--- config.mk ---
export PLATFORM = ihp-sg13g2
export DESIGN_NAME = monobit_tester
export DESIGN_NICKNAME = d
export VERILOG_FILES = /design/src/rtl/monobit_pkg.sv /design/src/rtl/monobit_eval.sv /design/src/rtl/monobit_tester.sv
export SDC_FILE = /design/constraint.sdc
export NUM_CORES = 1
export LEC_CHECK = 0
export BUFFER_PORTS_ARGS = -buffer_cell sg13g2_buf_2
export CAP_MARGIN = 20
export CORE_MARGIN = 20
export CORE_UTILIZATION = 51
export DETAILED_ROUTE_END_ITERATION = 6
export GPL_TIMING_DRIVEN = 0
export PLACE_DENSITY = 0.81
export SYNTH_ARGS = -nofsm -noshare
export SYNTH_HDL_FRONTEND = slang
export SYNTH_SLANG_ARGS = --single-unit
--- constraint.sdc ---
create_clock -name clk -period 1.2 [get_ports clk]
set_input_delay 0.18 -clock clk [delete_from_list [all_inputs] [get_ports clk]]
set_output_delay 0.18 -clock clk [all_outputs]
set_load 0.02 [all_outputs]
--- src/rtl/monobit_pkg.sv ---
// monobit_pkg: shared types and constants for the monobit frequency tester.
// Holds the FSM state enum, default block size / threshold and counter widths.
package monobit_pkg;

    // Default block length is 2^DEF_N_LOG2 bits.
    localparam int DEF_N_LOG2 = 7;

    // |S_n| <= 29 corresponds to p >= 0.01 at N = 128.
    localparam int DEF_THRESH = 29;

    // One extra bit so the ones count can hold N itself.
    localparam int CNT_W = DEF_N_LOG2 + 1;

    // Failed-block counter width.
    localparam int FAIL_W = 8;

    typedef enum logic [1:0] {
        IDLE  = 2'd0,
        ACCUM = 2'd1,
        DONE  = 2'd2
    } state_t;

endpackage

--- src/rtl/monobit_eval.sv ---
// monobit_eval: registered |2*ones - N| and threshold verdict.
// Ports: clk, rst (async, active high), load (capture strobe),
//        ones (block ones count), abs_sum / pass (held until next load).
module monobit_eval
    import monobit_pkg::*;
#(
    parameter int N_LOG2 = DEF_N_LOG2,
    parameter int THRESH = DEF_THRESH
) (
    input  logic              clk,
    input  logic              rst,
    input  logic              load,
    input  logic [N_LOG2:0]   ones,
    output logic [N_LOG2:0]   abs_sum,
    output logic              pass
);

    localparam int CW = N_LOG2 + 1;
    localparam logic [CW-1:0] HALF = CW'(1) << (N_LOG2 - 1);
    localparam logic [31:0]   THR  = 32'(THRESH);

    logic [CW-1:0] dev;
    logic [CW-1:0] abs_next;
    logic          pass_next;

    // |2*ones - N| == 2*|ones - N/2|. Working around N/2 keeps every
    // intermediate within CW bits: the deviation is at most N/2, so
    // doubling it never exceeds N.
    always_comb begin
        dev       = '0;
        abs_next  = '0;
        pass_next = 1'b0;
        if (ones >= HALF) begin
            dev = ones - HALF;
        end else begin
            dev = HALF - ones;
        end
        abs_next  = dev + dev;
        pass_next = (32'(abs_next) <= THR);
    end

    always_ff @(posedge clk or posedge rst) begin
        if (rst) begin
            abs_sum <= '0;
            pass    <= 1'b0;
        end else if (load) begin
            abs_sum <= abs_next;
            pass    <= pass_next;
        end
    end

endmodule

--- src/rtl/monobit_tester.sv ---
// monobit_tester: NIST SP800-22 monobit test over blocks of 2^N_LOG2 bits.
// Ports: clk, rst (async, active high); start, abort, bit_valid, bit_in
//        control/sample inputs; busy, result_valid (1-cycle pulse), pass,
//        ones_cnt, abs_sum (held) and fail_cnt outputs.
// Build option: define MONOBIT_FAILCNT_EN to enable the saturating
//        failed-block counter; otherwise fail_cnt is tied to zero.
module monobit_tester
    import monobit_pkg::*;
#(
    parameter int N_LOG2 = DEF_N_LOG2,
    parameter int THRESH = DEF_THRESH
) (
    input  logic              clk,
    input  logic              rst,
    input  logic              start,
    input  logic              abort,
    input  logic              bit_valid,
    input  logic              bit_in,
    output logic              busy,
    output logic              result_valid,
    output logic              pass,
    output logic [N_LOG2:0]   ones_cnt,
    output logic [N_LOG2:0]   abs_sum,
    output logic [FAIL_W-1:0] fail_cnt
);

    localparam int CW = N_LOG2 + 1;

    state_t state_q;
    state_t state_d;

    logic [N_LOG2-1:0] bit_cnt;
    logic [CW-1:0]     ones_acc;
    logic [CW-1:0]     ones_next;
    logic [CW-1:0]     ones_q;

    logic clr;
    logic acc;
    logic last_bit;

    // Counter control. abort outranks both start and bit_valid.
    always_comb begin
        clr       = 1'b0;
        acc       = 1'b0;
        last_bit  = 1'b0;
        ones_next = ones_acc + CW'(bit_in);
        if (state_q == IDLE) begin
            clr = start && !abort;
        end
        if (state_q == ACCUM) begin
            clr = abort;
            acc = !abort && bit_valid;
        end
        // Bit counter all-ones means this accepted sample is the Nth.
        last_bit = acc && (bit_cnt == '1);
    end

    always_ff @(posedge clk or posedge rst) begin
        if (rst) begin
            state_q <= IDLE;
        end else begin
            state_q <= state_d;
        end
    end

    always_comb begin
        state_d      = state_q;
        busy         = 1'b0;
        result_valid = 1'b0;
        case (state_q)
            IDLE: begin
                if (start && !abort) begin
                    state_d = ACCUM;
                end
            end
            ACCUM: begin
                busy = 1'b1;
                if (abort) begin
                    state_d = IDLE;
                end else if (last_bit) begin
                    state_d = DONE;
                end
            end
            DONE: begin
                busy         = 1'b1;
                result_valid = 1'b1;
                state_d      = IDLE;
            end
            default: begin
                state_d = IDLE;
            end
        endcase
    end

    always_ff @(posedge clk or posedge rst) begin
        if (rst) begin
            bit_cnt  <= '0;
            ones_acc <= '0;
            ones_q   <= '0;
        end else begin
            if (clr) begin
                bit_cnt  <= '0;
                ones_acc <= '0;
            end else if (acc) begin
                bit_cnt  <= bit_cnt + N_LOG2'(1);
                ones_acc <= ones_next;
            end
            // Capture with the Nth bit so results are valid in DONE.
            if (last_bit) begin
                ones_q <= ones_next;
            end
        end
    end

    assign ones_cnt = ones_q;

    monobit_eval #(
        .N_LOG2 (N_LOG2),
        .THRESH (THRESH)
    ) u_eval (
        .clk     (clk),
        .rst     (rst),
        .load    (last_bit),
        .ones    (ones_next),
        .abs_sum (abs_sum),
        .pass    (pass)
    );

`ifdef MONOBIT_FAILCNT_EN
    logic [FAIL_W-1:0] fail_q;

    // Counts in the DONE cycle using the verdict already held there.
    always_ff @(posedge clk or posedge rst) begin
        if (rst) begin
            fail_q <= '0;
        end else if (state_q == DONE && !pass && fail_q != '1) begin
            fail_q <= fail_q + FAIL_W'(1);
        end
    end

    assign fail_cnt = fail_q;
`else
    assign fail_cnt = '0;
`endif

endmodule

==> summary.txt, run 1 <==
Status
  • Status: complete, but fails checks
  • Failing checks: setup timing

Clock tree
  • CTS sink cnt: 32
  • CTS tree: done
  • H-tree depth: 3
  • Worst skew pair latency: roughly 0.22 ns
  • CTS Buffer Depth: 2
  • Clk root buf: buf_4
  • Num CTS Buffers: 9
  • Reg clk slew, reported paths: 0.04 ns

STA
  • Clock Skews: 0.00366 ns
  • Max Slew Vio Count: 0
  • Final Hold Fails: 0
  • Maximum operating frequency: 804 MHz
  • Period minus WS final: 1.24 ns
  • Final Setup Violations: 8
  • Measured slew at the worst slew-check pin: 0.306 ns
  • RSZ-0062 raised after global routing: yes
  • Max-fanout violation count: 0
  • Period utilization: 104%
  • Final worst setup slack: -0.0438 ns
  • Setup tns final: -0.170 ns
  • Slew headroom: between 80% and 90%
  • WHS: roughly 0.16 ns

Die
  • Tapcells: 0
  • Initial Util: between 50% and 60%
  • Floorplan core area: 6100 µm²
  • I/O pins: 33
  • Core Rows: 20
  • Die width: approximately 120 µm
  • Die Footprint: 14600 µm²
  • Die Y: 121 µm

Cells and area
  • Share of cells above drive strength 1: 25.4%
  • Syn-to-layout area delta: 26.6%
  • Post-route insts no fill: 283
  • Final core utilization: 69.3%
  • Fill cell count: around 280
  • Final net count: a little under 300
  • Final non-filler cell area: 4220 µm²
  • Antenna diodes: 0
  • Commonest non-fill, non-tap cells in the layout: buf_1, buf_2, dfrbpq_1
  • Most common cell after layout, fill and taps aside: buf_1

Routing
  • Initial drt markers: 85
  • DRC: 0
  • Drt first pass iters: 4
  • Vias per cell: 6.00
  • Total wire length: 6890 µm
  • Via Count: 1698
  • Routed len/inst: ~24 µm
  • Antenna viol nets, final: 0

Worst hold path
  • Hold depth: 3
  • HP Start: start
  • Hold WC Path Type: primary input to register
  • Hold Crit Endpoint: state_q[0]$_DFFE_PP0P_

Power
  • Pleak: 150 nW
  • Combinational share of power: 6.8%
  • Int Pwr: 1.78 mW
  • Flop pwr share: 69.0%
  • Sw frac: 16.0%
  • Peak supply drop: about 6600 µV
  • Net Sw Power: 0.339 mW
  • Tot Pwr: 2.12 mW
  • PwrDens: 503 nW/µm²
  • Clk network pwr share: between 20% and 30%

Logic synthesis
  • Main combinational cell family by area after synthesis: simple AND/OR/NAND/NOR gates
  • Yosys reg bits: 32
  • Portion of netlist area occupied by mux cells: ~1.6%
  • Post-Synthesis Cells: 211
  • Post-synthesis xor/xnor area fraction: 8.27%
  • Area of the mapped netlist: between 3000 and 4000 µm²
  • Compound-gate portion of the synthesized area: a little under an eighth
  • Avg Cell Area, Syn: 15.8 µm²
  • Yosys Warn Count: 1
  • Sequential fraction of the synthesis area: 47.0%
  • Post-synthesis simple-gate area fraction: 23.0%
  • Synth cell types: 32

Critical path
  • Largest stage delay, worst path: 0.19 ns
  • Worst Path Buf+Inv: 2
  • Critical Path Slowest Stage Cell: dfrbpq_2
  • Crit end category: register
  • CP Max Fanout: 7
  • R2r setup slk: -0.04 ns
  • Cell count along the critical path: 7
  • R2R Path Start: state_q[1]$_DFFE_PP0P_
  • Crit Path Class: register to register
  • CP dominant cell by count: nand4_1
  • Register-to-Register Path Depth: 7
  • Arrival @ worst endpoint: 1.35 ns
  • FF-to-FF End: u_eval.abs_sum[4]$_DFFE_PP0P_
  • CP Data Required Time: 1.30 ns
  • Worst Setup Start Kind: register
  • Worst path cell trace: or2_1 > nor3_2 > nand4_1 > buf_1 > buf_8 > or4_1 > nand4_1
  • CP delay by family, top: simple AND/OR/NAND/NOR gates

Global routing
  • GRT Util Overall: 6.53%
  • First-pass GRT wire length: between 10000 and 15000 µm
  • Largest net degree at the start of global routing: 9
  • Vias in the first global route: between 1500 and 2000
  • Grt total ovfl: 0
  • Initial antenna violation count: 0

Placed design
  • Placer Congestion: 0.491
  • Setup WS pre-CTS: -0.334 ns
  • HPWL after DPL: between 4000 and 5000 µm
  • Cell Area, Placed: 3710 µm²
  • Port Buffer Count: 23
  • Dpl cells: 257

Job
  • Max-cap violations: 0
sequential cells by signal (all words and copies together) (netlist names):
register        count
u_eval.pass         1
ones_acc            8
state_q             2
u_eval.abs_sum      7
ones_cnt            7
bit_cnt             7
synthesized netlist by cell type:
| cell | n | area, µm² |
|---|---|---|
| and3_1 | 4 | 50.8 |
| nand2_1 | 15 | 109 |
| mux2_1 | 3 | 54.4 |
| or4_1 | 4 | 58.1 |
| nor3_2 | 1 | 16.3 |
| buf_1 | 18 | 131 |
| nor3_1 | 1 | 9.07 |
| nand4_1 | 7 | 76.2 |
| nor2_1 | 25 | 181 |
| a22oi_1 | 1 | 10.8 |
| o21ai_1 | 23 | 209 |
| nand2b_1 | 2 | 18.1 |
| tielo | 1 | 7.26 |
| inv_2 | 1 | 7.26 |
| buf_2 | 2 | 18.1 |
| inv_1 | 6 | 32.7 |
| nand3_1 | 8 | 72.6 |
| buf_8 | 2 | 47.2 |
| nand3b_1 | 2 | 25.4 |
| xnor2_1 | 10 | 145 |
| or3_1 | 3 | 38.1 |
| a21oi_2 | 1 | 14.5 |
| a21oi_1 | 15 | 136 |
| xor2_1 | 9 | 131 |
| nor2b_1 | 1 | 9.07 |
| and4_1 | 2 | 29.0 |
| dfrbpq_1 | 32 | 1570 |
| buf_4 | 2 | 29.0 |
| nor4_1 | 1 | 10.9 |
| or2_1 | 4 | 36.3 |
| and2_1 | 3 | 27.2 |
| a221oi_1 | 2 | 29.0 |
worst max path at each step:
stage / start / endpoint / slack [ns]
floorplan: state_q[1]$_DFFE_PP0P_ / u_eval.abs_sum[4]$_DFFE_PP0P_ / 0.07
global placement: abort / u_eval.abs_sum[4]$_DFFE_PP0P_ / -0.09
detailed placement: ones_acc[1]$_DFFE_PP0P_ / u_eval.pass$_DFFE_PP0P_ / -0.33
CTS: state_q[0]$_DFFE_PP0P_ / ones_acc[1]$_DFFE_PP0P_ / -0.04
global route: state_q[1]$_DFFE_PP0P_ / u_eval.abs_sum[4]$_DFFE_PP0P_ / -0.11
finish: state_q[1]$_DFFE_PP0P_ / u_eval.abs_sum[4]$_DFFE_PP0P_ / -0.04
kinds of logic after synthesis:
logic type / Yosys count
mux: 3
xor+xnor: 19
flops: 32
other cells: 1
simple gates: 83
buf+inv: 31
compound gates: 42
power by group through the flow:
stage / sequential, mW / combinational [mW] / clock, mW
after CTS: 1.46 / 0.134 / 0.524
after global placement: 1.48 / 0.116 / 0
after floorplan: 1.48 / 0.0924 / 0
after global routing: 1.46 / 0.157 / 0.569
after detailed placement: 1.48 / 0.126 / 0
final: 1.46 / 0.145 / 0.514
what timing repair did:
item                       4_1_cts  5_1_grt
setup endpoints to repair       23       27
hold buffers                     0        0
pin swaps                       13        9
gates resized for setup         19       33
setup buffers                   13       11
metal layers:
layer / GRT usage (%) / wire, µm / vias up
Metal5: 0 / 0 / -
Metal3: 9.93 / 2960 / 47
Metal2: 17.1 / 3640 / 780
Metal4: 0 / 289 / 0
Metal1: - / - / 871
worst min-delay path, stage by stage:
cell	delay, ns
buf_2	0.06
nor2_1	0.07
nor3_2	0.04
layout make-up:
| class | count | area [µm²] | area share [%] |
|---|---|---|---|
| sequential | 32 | 1580 | 37.4 |
| inverter | 7 | 39.9 | 0.945 |
| tie | 9 | 65.3 | 1.55 |
| timing repair buffer | 57 | 626 | 14.8 |
| buffer | 22 | 225 | 5.33 |
| clock buffer | 9 | 131 | 3.09 |
| multi-input combinational | 147 | 1560 | 36.9 |
Note: power is estimated with default switching activity, not from simulation.
==> run 2: changes to the inputs <==
--- a/config.mk
+++ b/config.mk
@@ -5,10 +5,11 @@
 export SDC_FILE = /design/constraint.sdc
 export NUM_CORES = 1
 export LEC_CHECK = 0
+export ABC_AREA = 1
 export BUFFER_PORTS_ARGS = -buffer_cell sg13g2_buf_2
 export CAP_MARGIN = 20
 export CORE_MARGIN = 20
-export CORE_UTILIZATION = 51
+export CORE_UTILIZATION = 50
 export DETAILED_ROUTE_END_ITERATION = 6
 export GPL_TIMING_DRIVEN = 0
 export PLACE_DENSITY = 0.81
==> summary.txt, run 2 <==
Routing
  • Total wire length: 6750 µm
  • Vias per cell: 5.61
  • WL Metal2: 3640 µm
  • Routed Metal3 length: 2620 µm
  • Initial drt markers: approximately 100
  • Via Count: approximately 1600
  • Routed len/inst: ~23 µm
  • Antenna viol nets, final: 0
  • Highest routed metal layer: Metal4
  • Drt first pass iters: 4
  • DRC: 0
  • DR WL Metal4: ~490 µm

STA
  • Setup tns final: -1.83 ns
  • Period minus WS final: between 1.5 and 2 ns
  • Maximum operating frequency: 656 MHz
  • Max Slew Vio Count: 0
  • Final Setup Violations: 15
  • RSZ-0062 raised after global routing: yes
  • Period utilization: 127%
  • Final Hold Fails: 0
  • Final worst setup slack: -0.325 ns
  • Slew headroom: 90.4%
  • Measured slew at the worst slew-check pin: 0.240 ns
  • Clock Skews: 0.00446 ns
  • Max-fanout violation count: 0

Worst hold path
  • Hold WC Path Type: primary input to register

Clock tree
  • Clk root buf: buf_4
  • H-tree depth: 3
  • CTS Buffer Depth: 2
  • CTS tree: done
  • Worst skew pair latency: 0.22 ns
  • CTS Hold Bufs: 0
  • Num CTS Buffers: 9
  • CTS sink cnt: 32
  • Reg clk slew, reported paths: around 0.04 ns

Placed design
  • Placer Congestion: 0.497
  • Port Buffer Count: 23
  • Setup WS pre-CTS: -0.494 ns
  • HPWL after DPL: between 3000 and 4000 µm

Global routing
  • Vias in the first global route: roughly 1500
  • GRT Util Overall: 6.40%
  • Largest net degree at the start of global routing: 9
  • First-pass GRT wire length: ~9500 µm
  • Grt total ovfl: 0
  • Initial antenna violation count: 0

Cells and area
  • Antenna diodes: 0
  • Final net count: 300
  • Share of cells above drive strength 1: 30.5%
  • Max reg flops: 8
  • Syn-to-layout area delta: 35.9%
  • Most common cell after layout, fill and taps aside: buf_1
  • Commonest non-fill, non-tap cells in the layout: buf_1, buf_2, dfrbpq_1
  • Largest Register: ones_acc
  • Fill cell count: 224

Logic synthesis
  • Synth cell types: 22
  • Yosys Warn Count: 1
  • Post-Synthesis Cells: between 200 and 250
  • Sequential fraction of the synthesis area: 52.8%
  • Most frequent cells after synthesis: dfrbpq_1, nand2_1, nor2_1
  • Yosys reg bits: 32
  • Largest cells by area after synthesis: dfrbpq_1, nand2_1, nor2_1, inv_1, a21oi_1
  • Top cell type's share of synthesized area: between 50% and 60%
  • Largest area contributor in the netlist: dfrbpq_1
  • Synth Flop Type: dfrbpq_1
  • Area of the mapped netlist: between 2000 and 3000 µm²
  • Avg Cell Area, Syn: ~15 µm²

Die
  • Floorplan core area: 5520 µm²
  • I/O pins: 33
  • Die width: 117 µm
  • Tapcells: 0
  • Die Footprint: approximately 14000 µm²
  • Die Y: 117 µm
  • Core Rows: 19
  • Initial Util: a little over half

Critical path
  • CP Data Required Time: between 1 and 1.5 ns
  • Critical Path Slowest Stage Cell: dfrbpq_2
  • Arrival @ worst endpoint: 1.63 ns
  • Worst path cell trace: nand2_2 > nor3_2 > nand3_1 > nor2b_2 > nand3_1 > nand2_2 > buf_8 > buf_16 > nand3_1 > xnor2_1 > nor2b_2 > nand2_2 > nand2_2
  • Worst Setup Start Kind: register
  • CP Max Fanout: 8
  • CP delay by family, top: simple AND/OR/NAND/NOR gates
  • CP dominant cell by count: nand2_2
  • Worst Path Buf+Inv: 2
  • Crit Path Class: register to register
  • Largest stage delay, worst path: approximately 0.20 ns
  • Crit end category: register

Status
  • Status: complete, but fails checks
  • Failing checks: setup timing

Job
  • Max-cap violations: 0

Power
  • Pleak: 127 nW
  • PwrDens: 542 nW/µm²
  • Peak supply drop: ~4100 µV
## run 2: cell types whose count changed in the layout (fill, tap and decap cells not counted), sizes merged, moves of 4 or more
cell   change
nand2     +18
or2        -4
or4        -4
nor2b      +5
nor3       +7
buf        +9
xor2       -8
o21ai     -11
inv       +18
and3       -4
xnor2      -5
## run 2: cells by family after synthesis
group                  Yosys count  synth area share, %
AO/OA/AOI/OAI                   25                 7.64
flip-flops                      32                 52.8
other                            1                0.244
buffers and inverters           41                 8.92
AND/OR/NAND/NOR                 98                 27.4
XOR/XNOR                         6                 2.93
## run 2: routing by layer
layer | vias up | GRT usage (%)
Metal1 | 835 | -
Metal2 | 729 | 17.6
Metal3 | 73 | 8.80
Metal4 | 0 | 0.448
Metal5 | - | 0
## run 2: where the power goes
group          total [mW]  switching, mW  internal (mW)
Clock               0.512          0.239          0.273
Combinational       0.216          0.138         0.0775
Sequential           1.46        0.00701           1.45
Total                2.19          0.384           1.80
## run 2: what timing repair did
action                                  CTS  global route
pin swaps                                10            15
endpoints found under the hold margin     0             0
setup buffers                            19            20
gates resized for setup                  36            24
endpoints found under the setup margin   19            22
## run 2: worst paths after layout
path                       cells past startpoint                            end  slack, ns                    start
max reg2reg                                   13        u_eval.pass$_DFFE_PP0P_      -0.32  ones_acc[0]$_DFFE_PP0P_
max in group asynchronous                      5         bit_cnt[3]$_DFFE_PP0P_       0.29                      rst
max                                           13        u_eval.pass$_DFFE_PP0P_      -0.32  ones_acc[0]$_DFFE_PP0P_
min in group asynchronous                      3  u_eval.abs_sum[7]$_DFFE_PP0P_       0.35                      rst
min reg2reg                                    2        ones_acc[7]$_DFFE_PP0P_       0.30  ones_acc[7]$_DFFE_PP0P_
min                                            3         state_q[0]$_DFFE_PP0P_       0.17                    start
## run 2: layout make-up
type / count / area (µm²) / share of cell area [%]
flip-flops and latches: 32 / 1570 / 39.0
repair buffers: 72 / 689 / 17.1
multi-input cells: 129 / 1260 / 31.2
clock buffers: 9 / 131 / 3.24
inverters: 25 / 142 / 3.51
tie cells: 9 / 65.3 / 1.62
plain buffers: 16 / 176 / 4.36
## run 2: worst reg2reg max path, stage delays in order, from the launching register on
cell	delay, ns
dfrbpq_2	0.20
nand2_2	0.06
nor3_2	0.09
nand3_1	0.13
nor2b_2	0.10
nand3_1	0.13
nand2_2	0.07
buf_8	0.08
buf_16	0.07
nand3_1	0.12
xnor2_1	0.13
nor2b_2	0.14
nand2_2	0.06
nand2_2	0.04
## run 2: through the flow
stage,std cells,total power [mW],instance area (µm²),hold slack [ns],util [%]
floorplan,211,1.59,3030,0.276,-
global placement,234,1.62,3240,0.279,58.7
detailed placement,245,1.63,3310,0.282,60.1
CTS,273,2.15,3760,0.155,68.2
global route,292,2.26,4040,0.151,73.2
finish,292,2.19,4040,0.165,73.2
==> run 3: changes to the inputs <==
--- a/config.mk
+++ b/config.mk
@@ -9,10 +9,11 @@
 export BUFFER_PORTS_ARGS = -buffer_cell sg13g2_buf_2
 export CAP_MARGIN = 20
 export CORE_MARGIN = 20
-export CORE_UTILIZATION = 50
+export CORE_UTILIZATION = 59
 export DETAILED_ROUTE_END_ITERATION = 6
 export GPL_TIMING_DRIVEN = 0
-export PLACE_DENSITY = 0.81
+export MAX_ROUTING_LAYER = Metal4
+export PLACE_DENSITY = 0.9
 export SYNTH_ARGS = -nofsm -noshare
 export SYNTH_HDL_FRONTEND = slang
 export SYNTH_SLANG_ARGS = --single-unit
==> constraint.sdc (replaced) <==
create_clock -name clk -period 1.8 [get_ports clk]
set_input_delay 0.27 -clock clk [delete_from_list [all_inputs] [get_ports clk]]
set_output_delay 0.27 -clock clk [all_outputs]
set_load 0.02 [all_outputs]
==> summary.txt, run 3 (synthesis results as in run 2) <==
Status
  • Status: finished, final reports clean

Clock tree
  • Num CTS Buffers: 9
  • CTS Hold Bufs: 0
  • Reg clk slew, reported paths: 0.04 ns
  • CTS tree: done
  • H-tree depth: 3
  • CTS sink cnt: 32
  • Worst skew pair latency: 0.22 ns
  • Clk root buf: buf_4
  • CTS Buffer Depth: 2

Power
  • Peak supply drop: 2760 µV
  • Pleak: 102 nW
  • Tot Pwr: about 1.4 mW
  • PwrDens: between 400 and 500 nW/µm²

Global routing
  • Vias in the first global route: 1514
  • Metal2 Usage GRT: 18.3%
  • Largest net degree at the start of global routing: 9
  • GR peak layer: Metal2
  • GRT Util Overall: a little under a tenth
  • Initial antenna violation count: 0
  • Metal4 Resource Use GR: 0%
  • First-pass GRT wire length: 8990 µm
  • Grt total ovfl: 0
  • Global-route Metal3 utilization: 9.71%

Critical path
  • Critical Path Slowest Stage Cell: dfrbpq_1
  • Worst path cell trace: inv_1 > nor2_2 > nand2_1 > nor2_2 > nand2_1 > nor2b_2 > nand2_1 > nor2b_2 > buf_2 > buf_1 > buf_2 > buf_2 > a21oi_1
  • CP Data Required Time: ~1.9 ns
  • Arrival @ worst endpoint: 1.73 ns
  • Crit Path Class: register to register
  • CP Max Fanout: 8
  • Worst Setup Start Kind: register
  • R2R Path Start: state_q[0]$_DFFE_PP0P_
  • Largest stage delay, worst path: 0.18 ns
  • Crit end category: register
  • Register-to-Register Path Depth: 13
  • R2r setup slk: 0.16 ns
  • FF-to-FF End: ones_cnt[1]$_DFFE_PP0P_

Cells and area
  • Post-route insts no fill: 256
  • Largest Register: ones_acc
  • Fill cell count: 223
  • Share of cells above drive strength 1: 17.6%
  • Max reg flops: 8
  • Final non-filler cell area: 3470 µm²
  • Syn-to-layout area delta: 16.8%
  • Antenna diodes: 0
  • Final net count: 264
  • Commonest non-fill, non-tap cells in the layout: nand2_1, dfrbpq_1, buf_2
  • Final core utilization: 72.2%

Die
  • Tapcells: 0
  • Die Footprint: 12300 µm²
  • Core Rows: 18
  • Die Y: 111 µm
  • Initial Util: 61.8%
  • Die width: 111 µm
  • Floorplan core area: 4800 µm²
  • I/O pins: 33

STA
  • Measured slew at the worst slew-check pin: between 0.2 and 0.25 ns
  • RSZ-0062 raised after global routing: no
  • Slew headroom: 90.9%
  • Final Setup Violations: 0
  • Max-fanout violation count: 0
  • Maximum operating frequency: 609 MHz
  • Final Hold Fails: 0
  • Clock Skews: approximately 0.0038 ns
  • Max Slew Vio Count: 0
  • Period utilization: 91.2%
  • Period minus WS final: 1.64 ns

Worst hold path
  • Hold Crit Endpoint: state_q[0]$_DFFE_PP0P_
  • Hold depth: 3
  • HP Start: start
  • Hold WC Path Type: primary input to register

Routing
  • Initial drt markers: 131
  • Total wire length: 5290 µm
  • Routed len/inst: 20.7 µm
  • Via Count: between 1000 and 1500
  • Antenna viol nets, final: 0
  • Drt first pass iters: 4
  • DRC: 0
  • Vias per cell: 5.59

Placed design
  • HPWL after DPL: 4090 µm
  • Placer Congestion: between 0.6 and 0.7
  • Port Buffer Count: 23
  • Cell Area, Placed: 3310 µm²
  • Dpl cells: 245

Job
  • Max-cap violations: 0
==> run 3: changes by cell type in the layout (fill, tap and decap cells not counted), sizes merged <==
cell / delta
buf: -36
==> run 3: worst max-delay path, delay by kind of cell, from the launching register on <==
kind	cells	cell delay, ns
buffers and inverters	5	0.57
AO/OA/AOI/OAI	1	0.09
AND/OR/NAND/NOR	7	0.69
flip-flops	1	0.18
==> run 3: how the worst max path moves through the flow <==
stage	cells after the start	slack, ns	endpoint	from
final	13	0.16	ones_cnt[1]$_DFFE_PP0P_	state_q[0]$_DFFE_PP0P_
after global routing	13	0.008	u_eval.pass$_DFFE_PP0P_	ones_acc[2]$_DFFE_PP0P_
after CTS	13	0.03	ones_cnt[1]$_DFFE_PP0P_	state_q[0]$_DFFE_PP0P_
after detailed placement	13	-0.05	ones_cnt[2]$_DFFE_PP0P_	abort
after global placement	12	0.24	u_eval.pass$_DFFE_PP0P_	bit_in
after floorplan	11	0.45	u_eval.pass$_DFFE_PP0P_	bit_in
==> run 3: cell type report <==
| type | count | area [µm²] | area share [%] |
|---|---|---|---|
| Sequential cell | 32 | 1570 | 45.2 |
| Multi-Input combinational cell | 129 | 1130 | 32.7 |
| Timing Repair Buffer | 36 | 307 | 8.84 |
| Inverter | 25 | 136 | 3.92 |
| Clock buffer | 9 | 131 | 3.77 |
| Buffer | 16 | 129 | 3.72 |
| Tie cell | 9 | 65.3 | 1.88 |
==> run 3: power breakdown <==
part	internal, mW	total, mW	switching, mW
Sequential	0.967	0.971	0.00437
Clock	0.182	0.338	0.155
Combinational	0.0370	0.108	0.0705
Total	1.19	1.42	0.230
==> run 3: per-layer routing <==
| metal | share of wire (%) | vias up | wire length (µm) |
|---|---|---|---|
| Metal5 | 0 | - | 0 |
| Metal4 | 4.2 | 0 | 220 |
| Metal3 | 43 | 39 | 2250 |
| Metal2 | 53 | 633 | 2820 |
| Metal1 | - | 758 | - |
==> run 3: stage by stage <==
step                TNS [ns]  hold slack, ns  worst slack, ns
finish                     0           0.250            0.159
global route               0           0.241          0.00850
floorplan                  0           0.276            0.451
CTS                        0           0.244           0.0269
detailed placement    -0.326           0.284          -0.0512
global placement           0           0.276            0.242
==> run 3: repair_timing <==
item,CTS,global route
endpoints found under the setup margin,0,9
setup buffers,0,2
gates resized for setup,0,3
